[src/rtl/if_fetch.sv]
// Instruction fetch stage: one registered output slot plus a one-entry skid buffer, redirect draining.
// Optional build macro IF_ALIGN_CHK_EN adds if_misalign and traps misaligned redirect targets.
module if_fetch #(
  parameter logic [31:0] RESET_PC = 32'h0000_0000
) (
  input  logic        clk,
  input  logic        rst,
  input  logic        stall,
  input  logic        br_flag,
  input  logic [31:0] br_target,
  input  logic        flush,
  input  logic [31:0] flush_pc,
  output logic        imem_req,
  output logic [31:0] imem_addr,
  input  logic        imem_ack,
  input  logic [31:0] imem_rdata,
  output logic [31:0] if_pc,
  output logic [31:0] if_inst,
  output logic        if_valid
`ifdef IF_ALIGN_CHK_EN
  ,
  output logic        if_misalign
`endif
);

  typedef enum logic [1:0] {BOOT, REQ, WAIT_SLOT, DRAIN} state_t;

  state_t      state, state_nx;
  logic [31:0] pc, pc_nx;
  logic [31:0] drain_addr, drain_addr_nx;
  logic [31:0] skid_pc, skid_pc_nx;
  logic [31:0] skid_inst, skid_inst_nx;
  logic [31:0] slot_pc_nx, slot_inst_nx;
  logic        slot_vld_nx;
  logic        halt, halt_nx;
  logic        redir, tgt_bad, consume, req_c;
  logic [31:0] tgt, addr_c;

  assign redir   = flush | br_flag;
  assign consume = if_valid & ~stall;

  always_comb begin
    tgt = flush ? flush_pc : br_target;
`ifdef IF_ALIGN_CHK_EN
    tgt_bad = redir & (tgt[1:0] != 2'b00);
`else
    tgt[1:0] = 2'b00;
    tgt_bad  = 1'b0;
`endif
  end

  always_comb begin
    state_nx      = state;
    pc_nx         = pc;
    drain_addr_nx = drain_addr;
    skid_pc_nx    = skid_pc;
    skid_inst_nx  = skid_inst;
    slot_pc_nx    = if_pc;
    slot_inst_nx  = if_inst;
    slot_vld_nx   = if_valid & stall;
    halt_nx       = halt;
    req_c         = 1'b0;
    addr_c        = pc;

    // A redirect always empties the slot, except a trapped target which parks itself there.
    if (redir) begin
      pc_nx       = tgt;
      halt_nx     = tgt_bad;
      slot_vld_nx = tgt_bad;
      if (tgt_bad) begin
        slot_pc_nx   = tgt;
        slot_inst_nx = '0;
      end
    end

    case (state)
      BOOT: begin
        state_nx = (redir && tgt_bad) ? WAIT_SLOT : REQ;
      end
      REQ: begin
        req_c = 1'b1;
        if (redir) begin
          if (imem_ack) begin
            state_nx = tgt_bad ? WAIT_SLOT : REQ;
          end else begin
            drain_addr_nx = pc;
            state_nx      = DRAIN;
          end
        end else if (imem_ack) begin
          pc_nx = pc + 32'd4;
          if (!if_valid || consume) begin
            slot_pc_nx   = pc;
            slot_inst_nx = imem_rdata;
            slot_vld_nx  = 1'b1;
          end else begin
            skid_pc_nx   = pc;
            skid_inst_nx = imem_rdata;
            state_nx     = WAIT_SLOT;
          end
        end
      end
      WAIT_SLOT: begin
        if (redir) begin
          state_nx = tgt_bad ? WAIT_SLOT : REQ;
        end else if (consume && !halt) begin
          slot_pc_nx   = skid_pc;
          slot_inst_nx = skid_inst;
          slot_vld_nx  = 1'b1;
          state_nx     = REQ;
        end
      end
      DRAIN: begin
        // Keep the abandoned request on the bus until memory answers, then throw the data away.
        req_c  = 1'b1;
        addr_c = drain_addr;
        if (imem_ack) state_nx = halt_nx ? WAIT_SLOT : REQ;
      end
      default: state_nx = BOOT;
    endcase
  end

  assign imem_req  = req_c & ~rst;
  assign imem_addr = imem_req ? addr_c : '0;

`ifdef IF_ALIGN_CHK_EN
  assign if_misalign = if_valid & halt;
`endif

  always_ff @(posedge clk) begin
    if (rst) state <= BOOT;
    else     state <= state_nx;
  end

  always_ff @(posedge clk) begin
    if (rst) begin
      pc       <= RESET_PC;
      halt     <= 1'b0;
      if_valid <= 1'b0;
      if_pc    <= '0;
      if_inst  <= '0;
    end else begin
      pc       <= pc_nx;
      halt     <= halt_nx;
      if_valid <= slot_vld_nx;
      if_pc    <= slot_pc_nx;
      if_inst  <= slot_inst_nx;
    end
    drain_addr <= drain_addr_nx;
    skid_pc    <= skid_pc_nx;
    skid_inst  <= skid_inst_nx;
  end

endmodule

[config.mk]
export PLATFORM = asap7
export DESIGN_NAME = if_fetch
export DESIGN_NICKNAME = d
export VERILOG_FILES = /design/src/rtl/if_fetch.sv
export SDC_FILE = /design/constraint.sdc
export NUM_CORES = 1
export LEC_CHECK = 0
export BUFFER_PORTS_ARGS = -buffer_cell BUFx2_ASAP7_75t_R
export CAP_MARGIN = 30
export CORE_MARGIN = 1.5
export CORE_UTILIZATION = 57
export CORNER = BC
export DETAILED_ROUTE_END_ITERATION = 16
export PLACE_DENSITY = 0.87
export SYNTH_ARGS = -nofsm -noshare
export SYNTH_HDL_FRONTEND = slang
export SYNTH_SLANG_ARGS = --single-unit
export TNS_END_PERCENT = 20
[constraint.sdc]
# times in ps, capacitances in fF
create_clock -name clk -period 240 [get_ports clk]
set_input_delay 36 -clock clk [delete_from_list [all_inputs] [get_ports clk]]
set_output_delay 36 -clock clk [all_outputs]
set_load 0.5 [all_outputs]
==> summary.txt, run 1 <==
Global routing
  • Maximum number of pins on one net before global-route repair: 75
  • Global route overflow: 0
  • Aggregate global-route resource usage: ~11%
  • Via count of the first global-routing pass: around 11000
  • Wire length of the first global-routing pass: 5350 um

Power
  • Reg power frac: 47.4%
  • Switching Share: 29.0%
  • Logic pwr share: roughly 17%
  • Total leakage power: 108 nW
  • Total power: 0.00298 W
  • Switching power total: 0.000866 W
  • Peak supply drop: 7.82 mV
  • Clock power share: 35.8%
  • Total internal power: 0.00212 W
  • Power Dens Cells: between 15000 and 20000 nW/um^2

Timing
  • Final Hold Viols: 0
  • Final period util: 102%
  • Setup-failing EPs final: 11
  • RSZ-0062 raised after global routing: yes
  • Time the worst path needs with I/O delays and setup: 244 ps
  • Maximum clock frequency: 4100 MHz
  • Worst Slack Setup Final: -3.75 ps
  • Remaining max-slew budget at the tightest pin: 40.6%
  • Final-report max-slew violation count: 0
  • Final worst clock skew: between 5 and 6 ps
  • Transition at the pin with the smallest max-transition slack: around 190 ps

Worst setup path
  • Worst flop-to-flop path startpoint: state[1]
  • Critical path type: register to output pin
  • Arrival time at the worst endpoint: 208 ps
  • Crit end category: output pin
  • Critical path launch point: state[1]
  • CP Launch Type: register
  • Crit path required time: 204 ps
  • Maximum fanout along the worst path: 6

Clocking
  • CTS tree: built
  • Number of buffers added by the clock tree synthesis step: 17
  • Clock-pin slew on the worst setup and hold paths: 15 ps
  • Sinks on Clock Net: about 200
  • Later-pin clock latency in the skew report: 66 ps
  • Buffer type at the clock tree root: BUFx4
  • CTS H-tree depth: 4
  • Buffer depth of the longest clock path: 2

Routing
  • Via-per-instance ratio: around 7.6
  • Number of remaining DRC errors: 0
  • Number of vias after detailed routing: 11213
  • Detailed-routing iteration count for the pre-antenna-repair pass: 4
  • Detailed-route wire length: 3430 um
  • Number of violations reported at the end of detailed-routing iteration 0: 325
  • Wire per inst: 2.31 um
  • Number of nets still failing antenna checks after routing: 0

Logic synthesis
  • Yosys cell types: 33
  • Post-synthesis async set-or-reset flop share: 0%
  • Mapped Avg Cell Area: about 0.13 sq um
  • Leading post-synthesis cells by cell area: DFFHQNx1, OA211x2, AOI211x1
  • Most used standard cells in the synthesized netlist: DFFHQNx1, INVx1, NAND2x1, OA211x2, BUFx2
  • Part of the Yosys area used for sequential elements: 39.8%
  • Post-synthesis instance total: between 1000 and 1500
  • Yosys warns: 1
  • Cell taking the most area after synthesis: DFFHQNx1
  • Cell with the most instances after synthesis: DFFHQNx1
  • Predominant post-synthesis flop cell: DFFHQNx1
  • Share of Yosys cell area claimed by the top area cell type: 39.8%
  • Post-Syn Nets: approximately 1200
  • Synthesis-stage register bit count: 196
  • Cell Area, Synth: 143 sq um

Cells and area
  • Area Growth Syn to Fin: 21.5%
  • Utilization after layout: a little over two thirds
  • Multi-input logic area: 72.6 sq um
  • # nets final: 1454
  • Filler instances: 1089
  • Number of standard cells in the final layout excluding fillers: 1481
  • Footprint of the flip-flops and latches: 57.2 sq um
  • N_diodes: 0
  • Fraction of layout instances using a drive strength above 1: 45.5%

Place
  • Post-place setup slack: 17.0 ps
  • Count of placed standard cells including taps: 1350
  • HPWL after DPL: 2310 um
  • RePlAce Congestion: approximately 0.56
  • Port Buf Inserts: 195

Floorplan
  • Number of rows in the core area: 58
  • Placeable Area: 248 sq um
  • Die Span Y: 18.9 um
  • Overall die area: roughly 360 sq um
  • Starting Density: between 50 and 60%
  • Boundary Pins: 200
  • Die outline width: between 15 and 20 um

Hold path
  • Hold Startpoint: flush_pc[15]
  • Worst hold path class: input pin to register

Run
  • Number of max-capacitance violations reported: 0

Status
  • Violated checks: setup timing
  • Result of the run: complete, but fails checks
[layout make-up]
| class | count | area share (%) |
|---|---|---|
| clock buffers | 18 | 2.07 |
| multi-input cells | 658 | 41.6 |
| clock inverters | 14 | 2.23 |
| flip-flops and latches | 196 | 32.8 |
| inverters | 124 | 3.13 |
| well taps | 116 | 1.94 |
| repair buffers | 355 | 16.2 |
[cells in the final DEF, fill, tap and decap left out, types with 2 or more instances in the layout]
master	n
OA21x2	56
BUFx2	283
AND5x1	3
CKINVDCx5p33	2
NAND2x1	106
OA211x2	107
AO32x1	5
OR2x2	4
AND3x1	5
OR4x1	14
AOI221x1	2
BUFx3	51
AND2x2	36
BUFx12f	2
CKINVDCx10	2
OR3x1	19
AO21x1	74
XNOR2x2	8
INVx5	3
NOR2x1	55
AO21x2	2
CKINVDCx8	3
BUFx4	5
DFFHQNx1	195
XOR2x2	4
BUFx10	16
AO222x2	2
AO22x1	8
OAI21x1	6
AND4x1	2
OR5x1	6
BUFx6f	15
AO221x1	19
OA31x2	2
AOI211x1	66
INVx1	123
OR4x2	4
NAND2x2	2
AOI21x1	36
[critical path, stage by stage (launching register included)]
cell	delay [ps]
DFFHQNx2	60
INVx3	18
BUFx12f	17
NAND2x1	6
OA211x2	27
BUFx3	13
[registers in the layout (all words and copies together), names as in the netlist]
register and count:
pc 32, if_pc 32, if_inst 32, state 2, drain_addr 32, halt 1
if_valid 1, skid_pc 32, skid_inst 32
[worst paths after layout]
kind,cells after the start,endpoint,slack (ps)
worst min register to register,1,skid_pc[23],35
worst max-delay path,5,imem_addr[4],-4
worst max register to register,6,if_pc[26],0.7
worst min-delay path,4,pc[15],3
[power by group through the flow]
stage	clock network [W]	registers, W	logic (W)
2_1_floorplan	0	0.00144	0.000352
3_3_place_gp	0	0.00145	0.000446
3_5_place_dp	0	0.00145	0.000452
4_1_cts	0.00107	0.00141	0.000491
5_1_grt	0.00110	0.00142	0.000522
6_report	0.00107	0.00141	0.000501
[routing by layer]
metal / up-vias / part of all wire, % / wire (um) / GRT usage [%]
M4: 130 / 13 / 447 / 4.10
M7: - / 0 / 0 / 0
M5: 0 / 3.4 / 116 / 2.71
M6: 0 / 0 / 0 / 0
M3: 845 / 49 / 1680 / 22.7
M1: 4295 / - / - / -
M2: 5943 / 35 / 1190 / 25.3
[cells by family after synthesis]
logic type / count (synthesis) / share of synthesized area, %
AO/OA/AOI/OAI: 387 / 32.9
AND/OR/NAND/NOR: 259 / 16.2
buffers and inverters: 234 / 9.69
flip-flops: 196 / 39.8
XOR/XNOR: 12 / 1.34
[per-stage QoR]
step	setup TNS [ps]	area [sq um]	hold slack (ps)
2_1_floorplan	0	143	34.3
3_3_place_gp	0	159	35.0
3_5_place_dp	0	159	35.4
4_1_cts	-1.40	173	0.113
5_1_grt	-168	174	0.0692
6_report	-15.5	174	2.69
[repair_timing]
item / 4_1_cts / 5_1_grt
endpoints found under the hold margin: 48 / 2
gates cloned: 1 / 3
pin swaps: 0 / 9
setup buffers: 0 / 3
hold buffers: 90 / 2
resized for setup: 8 / 11
setup endpoints to repair: 20 / 30
Note: power is estimated with default switching activity, not from simulation.
==> run 2: changes to the inputs <==
--- a/config.mk
+++ b/config.mk
@@ -10,6 +10,6 @@
 export CORE_MARGIN = 1.5
-export CORE_UTILIZATION = 57
+export CORE_UTILIZATION = 45
 export CORNER = BC
 export DETAILED_ROUTE_END_ITERATION = 16
-export PLACE_DENSITY = 0.87
+export PLACE_DENSITY = 0.73
 export SYNTH_ARGS = -nofsm -noshare
@@ -17,2 +17,2 @@
 export SYNTH_SLANG_ARGS = --single-unit
-export TNS_END_PERCENT = 20
+export TNS_END_PERCENT = 30
--- a/constraint.sdc
+++ b/constraint.sdc
@@ -4,2 +4,2 @@
 set_output_delay 36 -clock clk [all_outputs]
-set_load 0.5 [all_outputs]
+set_load 2 [all_outputs]
==> run 2 against run 1 <==
Against the previous run:
- the flow still finishes with violations (setup timing)
- design area rose by 0.87%
- combinational power rose by 4.8%
- sequential share of layout area fell by 0.27 points
- die area rose by 22%
- sequential power barely moved
- fmax rose by 0.28%
- sequential cell count did not move
- cell count rose by 1.6%
- routed wire length rose by 0.20%
- first-iteration DRC count fell by 6.5%
- largest cell class unchanged
==> summary.txt, run 2 (synthesized netlist as in run 1, its figures left out) <==
Status
  • Result of the run: complete, but fails checks
  • Violated checks: setup timing

Cells and area
  • Area Growth Syn to Fin: 22.5%
  • Fraction of layout instances using a drive strength above 1: 46.0%
  • Utilization after layout: about 56%
  • Multi-input logic area: 72.7 sq um
  • Most used cells in the layout excluding fill and tap cells: BUFx2, DFFHQNx1, INVx1
  • # nets final: about 1500
  • Leading cell type in the layout, fill and taps excluded: BUFx2
  • Filler instances: 1591
  • Number of standard cells in the final layout excluding fillers: 1504
  • Footprint of the flip-flops and latches: ~57 sq um
  • N_diodes: 0

Clocking
  • Sinks on Clock Net: 196
  • CTS tree: built
  • Later-pin clock latency in the skew report: 65 ps
  • Buffer depth of the longest clock path: 2
  • CTS H-tree depth: 4
  • Clock-pin slew on the worst setup and hold paths: about 16 ps
  • Buffer type at the clock tree root: BUFx4
  • Number of buffers added by the clock tree synthesis step: 17

Timing
  • Remaining max-slew budget at the tightest pin: 7.85%
  • Transition at the pin with the smallest max-transition slack: 295 ps
  • Setup total negative slack: -33.9 ps
  • Final-report max-slew violation count: 0
  • Setup-failing EPs final: 21
  • Final period util: 101%
  • Final worst clock skew: ~5.0 ps
  • Final Hold Viols: 0
  • Time the worst path needs with I/O delays and setup: 243 ps
  • RSZ-0062 raised after global routing: yes
  • Maximum clock frequency: a little over 4000 MHz
  • Worst Slack Setup Final: -3.07 ps

Worst setup path
  • Maximum fanout along the worst path: 5
  • Capturing instance or port of the critical path: imem_addr[25]
  • Worst flop-to-flop path startpoint: state[1]
  • Critical path type: register to output pin
  • Cell depth of the worst flop-to-flop path: 7
  • Arrival time at the worst endpoint: 207 ps
  • Critical path depth: 5
  • Critical path launch point: state[1]
  • CP Launch Type: register
  • Worst-case register-to-register setup slack: between 2 and 3 ps
  • List of cells traversed by the critical path: BUFx6f -> BUFx6f -> NAND2x1 -> OA211x2 -> BUFx3
  • Number of buffer and inverter instances along the worst setup path: 3
  • Biggest cell delay along the critical path: 54 ps
  • Standard cell with the maximum stage delay on the critical path: DFFHQNx2
  • Crit end category: output pin
  • Endpoint of the worst-slack reg-to-reg timing path: if_pc[22]
  • Most repeated library cell on the critical path: BUFx6f
  • Crit path required time: 204 ps
  • Cell class contributing the biggest share of worst-path delay: flip-flops

Run
  • Number of max-capacitance violations reported: 0

Floorplan
  • Overall die area: 435 sq um
  • Boundary Pins: 200
  • Starting Density: between 40 and 50%
  • Number of rows in the core area: 65
  • Die Span Y: 20.9 um
  • Die outline width: 20.9 um
  • Placeable Area: 313 sq um

Global routing
  • Via count of the first global-routing pass: 10156
  • Wire length of the first global-routing pass: between 5000 and 6000 um
  • Global route overflow: 0
  • Aggregate global-route resource usage: 9.47%
  • Maximum number of pins on one net before global-route repair: 75

Place
  • HPWL after DPL: 2380 um
  • RePlAce Congestion: 0.560
  • Post-place setup slack: 19.1 ps
  • Port Buf Inserts: about 200
  • Count of placed standard cells including taps: 1366

Power
  • Peak supply drop: 6.11 mV
  • Total leakage power: 112 nW
  • Power Dens Cells: 17600 nW/um^2

Routing
  • Via-per-instance ratio: 7.39
  • Number of vias after detailed routing: 11116
  • Number of remaining DRC errors: 0
  • Number of violations reported at the end of detailed-routing iteration 0: ~300
  • Detailed-route wire length: around 3400 um
  • Wire per inst: 2.28 um
  • Number of nets still failing antenna checks after routing: 0
  • Detailed-routing iteration count for the pre-antenna-repair pass: 4

Hold path
  • Worst hold path class: input pin to register
  • Hold path cells: 4
[run 2: cell count changes in the layout (fill, tap and decap cells not counted), moves of 2 or more]
cell        delta
BUFx2          -8
BUFx4          -3
BUFx4f         +3
CKINVDCx10     -2
INVx8          +2
CKINVDCx8      -3
BUFx6f         +5
BUFx24         +4
BUFx12f        +2
BUFx3         +11
[run 2: final cells by class]
class	instances	area share, %
clock buffers	23	2.93
clock inverters	9	0.854
multi-input cells	658	41.3
repair buffers	364	17.1
well taps	130	2.16
inverters	124	3.10
flip-flops and latches	196	32.5
[run 2: repair_timing]
| action | 4_1_cts | 5_1_grt |
|---|---|---|
| pin swaps | 8 | 10 |
| endpoints found under the setup margin | 32 | 49 |
| gates resized for setup | 37 | 14 |
| endpoints found under the hold margin | 62 | 2 |
| gates cloned | 3 | 0 |
| setup buffers | 4 | 0 |
| hold buffers | 97 | 2 |
[run 2: where the power goes]
group          leakage, nW  total (W)  internal [W]  switching (W)
clock network         5.89    0.00116      0.000643       0.000521
registers             29.2    0.00141       0.00136      0.0000521
logic                 76.7   0.000525      0.000275       0.000249
[run 2: worst min-delay path by stage]
stage,start,to
2_1_floorplan,skid_pc[2],skid_pc[2]
3_3_place_gp,skid_pc[0],skid_pc[0]
3_5_place_dp,skid_pc[12],skid_pc[12]
4_1_cts,flush_pc[22],pc[22]
5_1_grt,br_target[20],pc[20]
6_report,br_target[9],pc[9]
[run 2: metal layers]
metal	vias to the layer above	wire length (um)	share of wire, %	GRT usage [%]
M4	125	413	12	3.69
M7	-	0	0	0
M1	4313	-	-	-
M2	5950	1300	38	21.9
M3	724	1610	47	18.4
M6	2	0	0	0
M5	2	117	3.4	2.27
[run 2: worst reg2reg max path, stage by stage, from the launching register on]
cell      delay (ps)
DFFHQNx2          55
INVx3             13
BUFx3             15
OR3x1             22
AOI221x1          23
BUFx3             30
OA211x2           51
AOI211x1          12
[run 2: per-stage QoR]
step	hold WS [ps]	total power [W]	cell area (sq um)
floorplan	34.3	0.00181	143
global placement	35.1	0.00192	160
detailed placement	35.4	0.00192	160
CTS	1.01	0.00310	175
global route	0.349	0.00317	176
finish	2.97	0.00310	176
==> run 3: changes to the inputs <==
- CORE_MARGIN: 1.5 -> not set
==> run 3 against run 2 <==
Against the previous run:
- the flow still finishes with violations (setup timing)
- via count shrank 0.17%
- register-to-register slack gained 12 ps
- sequential power is essentially flat
- setup slack lost 1.9 ps
- global-route usage grew 1.0 points
- clock-buffer cell count shrank 4
- utilization shrank 0.12 points
- die area shrank 9.4%
- first-iteration DRC count grew 0.99%
- power shrank 4.9%
- critical path type unchanged
- critical endpoint is now imem_addr[8]
==> summary.txt, run 3 (synthesized netlist as in run 1, its figures left out) <==
Status
  • Result of the run: complete, but fails checks
  • Violated checks: setup timing

Timing
  • Final-report max-slew violation count: 0
  • Final period util: 102%
  • Maximum clock frequency: 4080 MHz
  • Worst Hold Slack: 2.90 ps
  • Final Hold Viols: 0
  • Setup-failing EPs final: 23
  • Setup total negative slack: -59.1 ps
  • RSZ-0062 raised after global routing: yes
  • Transition at the pin with the smallest max-transition slack: roughly 290 ps
  • Remaining max-slew budget at the tightest pin: 8.18%
  • Time the worst path needs with I/O delays and setup: 245 ps
  • Worst Slack Setup Final: -4.96 ps
  • Final worst clock skew: 5.38 ps

Clocking
  • Later-pin clock latency in the skew report: approximately 66 ps
  • Sinks on Clock Net: 196
  • Buffer type at the clock tree root: BUFx4
  • Clock-pin slew on the worst setup and hold paths: 15 ps
  • Number of buffers added by the clock tree synthesis step: 17
  • CTS tree: built
  • Buffer depth of the longest clock path: 2
  • CTS H-tree depth: 4

Worst setup path
  • List of cells traversed by the critical path: BUFx12f -> BUFx12f -> NAND2x1 -> OA211x2 -> BUFx3
  • Biggest cell delay along the critical path: 52 ps
  • CP Launch Type: register
  • Standard cell with the maximum stage delay on the critical path: DFFHQNx2
  • Crit end category: output pin
  • Arrival time at the worst endpoint: around 210 ps
  • Most repeated library cell on the critical path: BUFx12f
  • Crit path required time: slightly above 200 ps
  • Critical path type: register to output pin
  • Maximum fanout along the worst path: 8

Cells and area
  • Most used cells in the layout excluding fill and tap cells: BUFx2, DFFHQNx1, INVx1
  • Fraction of layout instances using a drive strength above 1: 46.1%
  • # nets final: 1462
  • Leading cell type in the layout, fill and taps excluded: BUFx2
  • Number of standard cells in the final layout excluding fillers: 1503
  • Area Growth Syn to Fin: 22.3%
  • Footprint of the flip-flops and latches: 57.2 sq um
  • N_diodes: 0
  • Multi-input logic area: 72.8 sq um
  • Filler instances: about 1600
  • Utilization after layout: a little under three fifths

Routing
  • Number of nets still failing antenna checks after routing: 0
  • Number of vias after detailed routing: roughly 11000
  • Detailed-routing iteration count for the pre-antenna-repair pass: 4
  • Number of remaining DRC errors: 0
  • Wire per inst: 2.25 um
  • Detailed-route wire length: 3380 um
  • Via-per-instance ratio: 7.38
  • Number of violations reported at the end of detailed-routing iteration 0: a little over 300

Floorplan
  • Overall die area: 394 sq um
  • Die outline width: 19.9 um
  • Die Span Y: 19.9 um
  • Number of rows in the core area: 65
  • Placeable Area: 313 sq um
  • Starting Density: 45.9%
  • Boundary Pins: 200

Power
  • Peak supply drop: 5.75 mV
  • Reg power frac: 47.9%
  • Logic pwr share: 18.0%
  • Switching power total: 0.000843 W
  • Switching Share: 28.6%
  • Power Dens Cells: 16800 nW/um^2
  • Clock power share: approximately 34%
  • Total internal power: 0.00211 W
  • Total leakage power: 111 nW

Run
  • Number of max-capacitance violations reported: 0

Global routing
  • Via count of the first global-routing pass: about 11000
  • Wire length of the first global-routing pass: 5290 um
  • Global route overflow: 0
  • Maximum number of pins on one net before global-route repair: 75
  • Aggregate global-route resource usage: 10.5%

Place
  • HPWL after DPL: 2240 um
  • Port Buf Inserts: 195
  • RePlAce Congestion: 0.551
  • Count of placed standard cells including taps: 1361

Hold path
  • Worst hold path class: input pin to register
run 3: changes by cell type in the layout (fill, tap and decap cells not counted), sizes merged:
cell,previous run,this run
INV,131,132
BUF,387,382
CKINVDC,2,5
run 3: repair_timing:
action | 4_1_cts | 5_1_grt
endpoints found under the setup margin | 25 | 31
setup buffers | 3 | 0
pin swaps | 27 | 8
hold buffers | 95 | 6
resized for setup | 48 | 5
cloned | 6 | 0
endpoints found under the hold margin | 61 | 6
run 3: worst paths after layout:
path / startpoint / to / slack (ps) / cells after the start
setup / recovery: state[1] / imem_addr[8] / -5 / 5
hold reg to reg: skid_pc[5] / skid_pc[5] / 35 / 1
setup reg to reg: state[1] / if_pc[22] / 14 / 5
hold / removal: br_target[30] / pc[30] / 3 / 3
run 3: critical path, delay by kind of cell, from the launching register on:
family / cells / cell delay [ps]
buffers and inverters: 3 / 52
flip-flops: 1 / 52
AO/OA/AOI/OAI: 1 / 27
AND/OR/NAND/NOR: 1 / 6
run 3: layout make-up:
type / instances / area share [%]
Inverter: 124 / 3.11
Sequential cell: 196 / 32.6
Timing Repair Buffer: 363 / 17.1
Tap cell: 130 / 2.16
Multi-Input combinational cell: 658 / 41.5
Clock inverter: 13 / 1.47
Clock buffer: 19 / 2.05
run 3: metal layers:
layer	track usage (%)	vias up	wire length, um
M4	3.46	120	386
M3	20.7	711	1610
M1	-	4311	-
M2	24.4	5955	1270
M5	2.62	0	110
M6	0	0	0
M7	0	-	0
run 3: per-stage QoR:
step	cell area [sq um]	power, W	setup slack [ps]
6_report	175	0.00295	-4.96
5_1_grt	175	0.00302	-13.1
4_1_cts	175	0.00295	-2.25
3_5_place_dp	159	0.00192	18.4
3_3_place_gp	159	0.00192	17.9
2_1_floorplan	143	0.00181	21.2
run 3: power groups by stage:
stage                     clock network, W  logic, W  registers, W
after CTS                          0.00102  0.000523       0.00141
final                              0.00101  0.000529       0.00141
after detailed placement                 0  0.000468       0.00145
after global routing               0.00106  0.000551       0.00142
after global placement                   0  0.000464       0.00145
after floorplan                          0  0.000366       0.00144
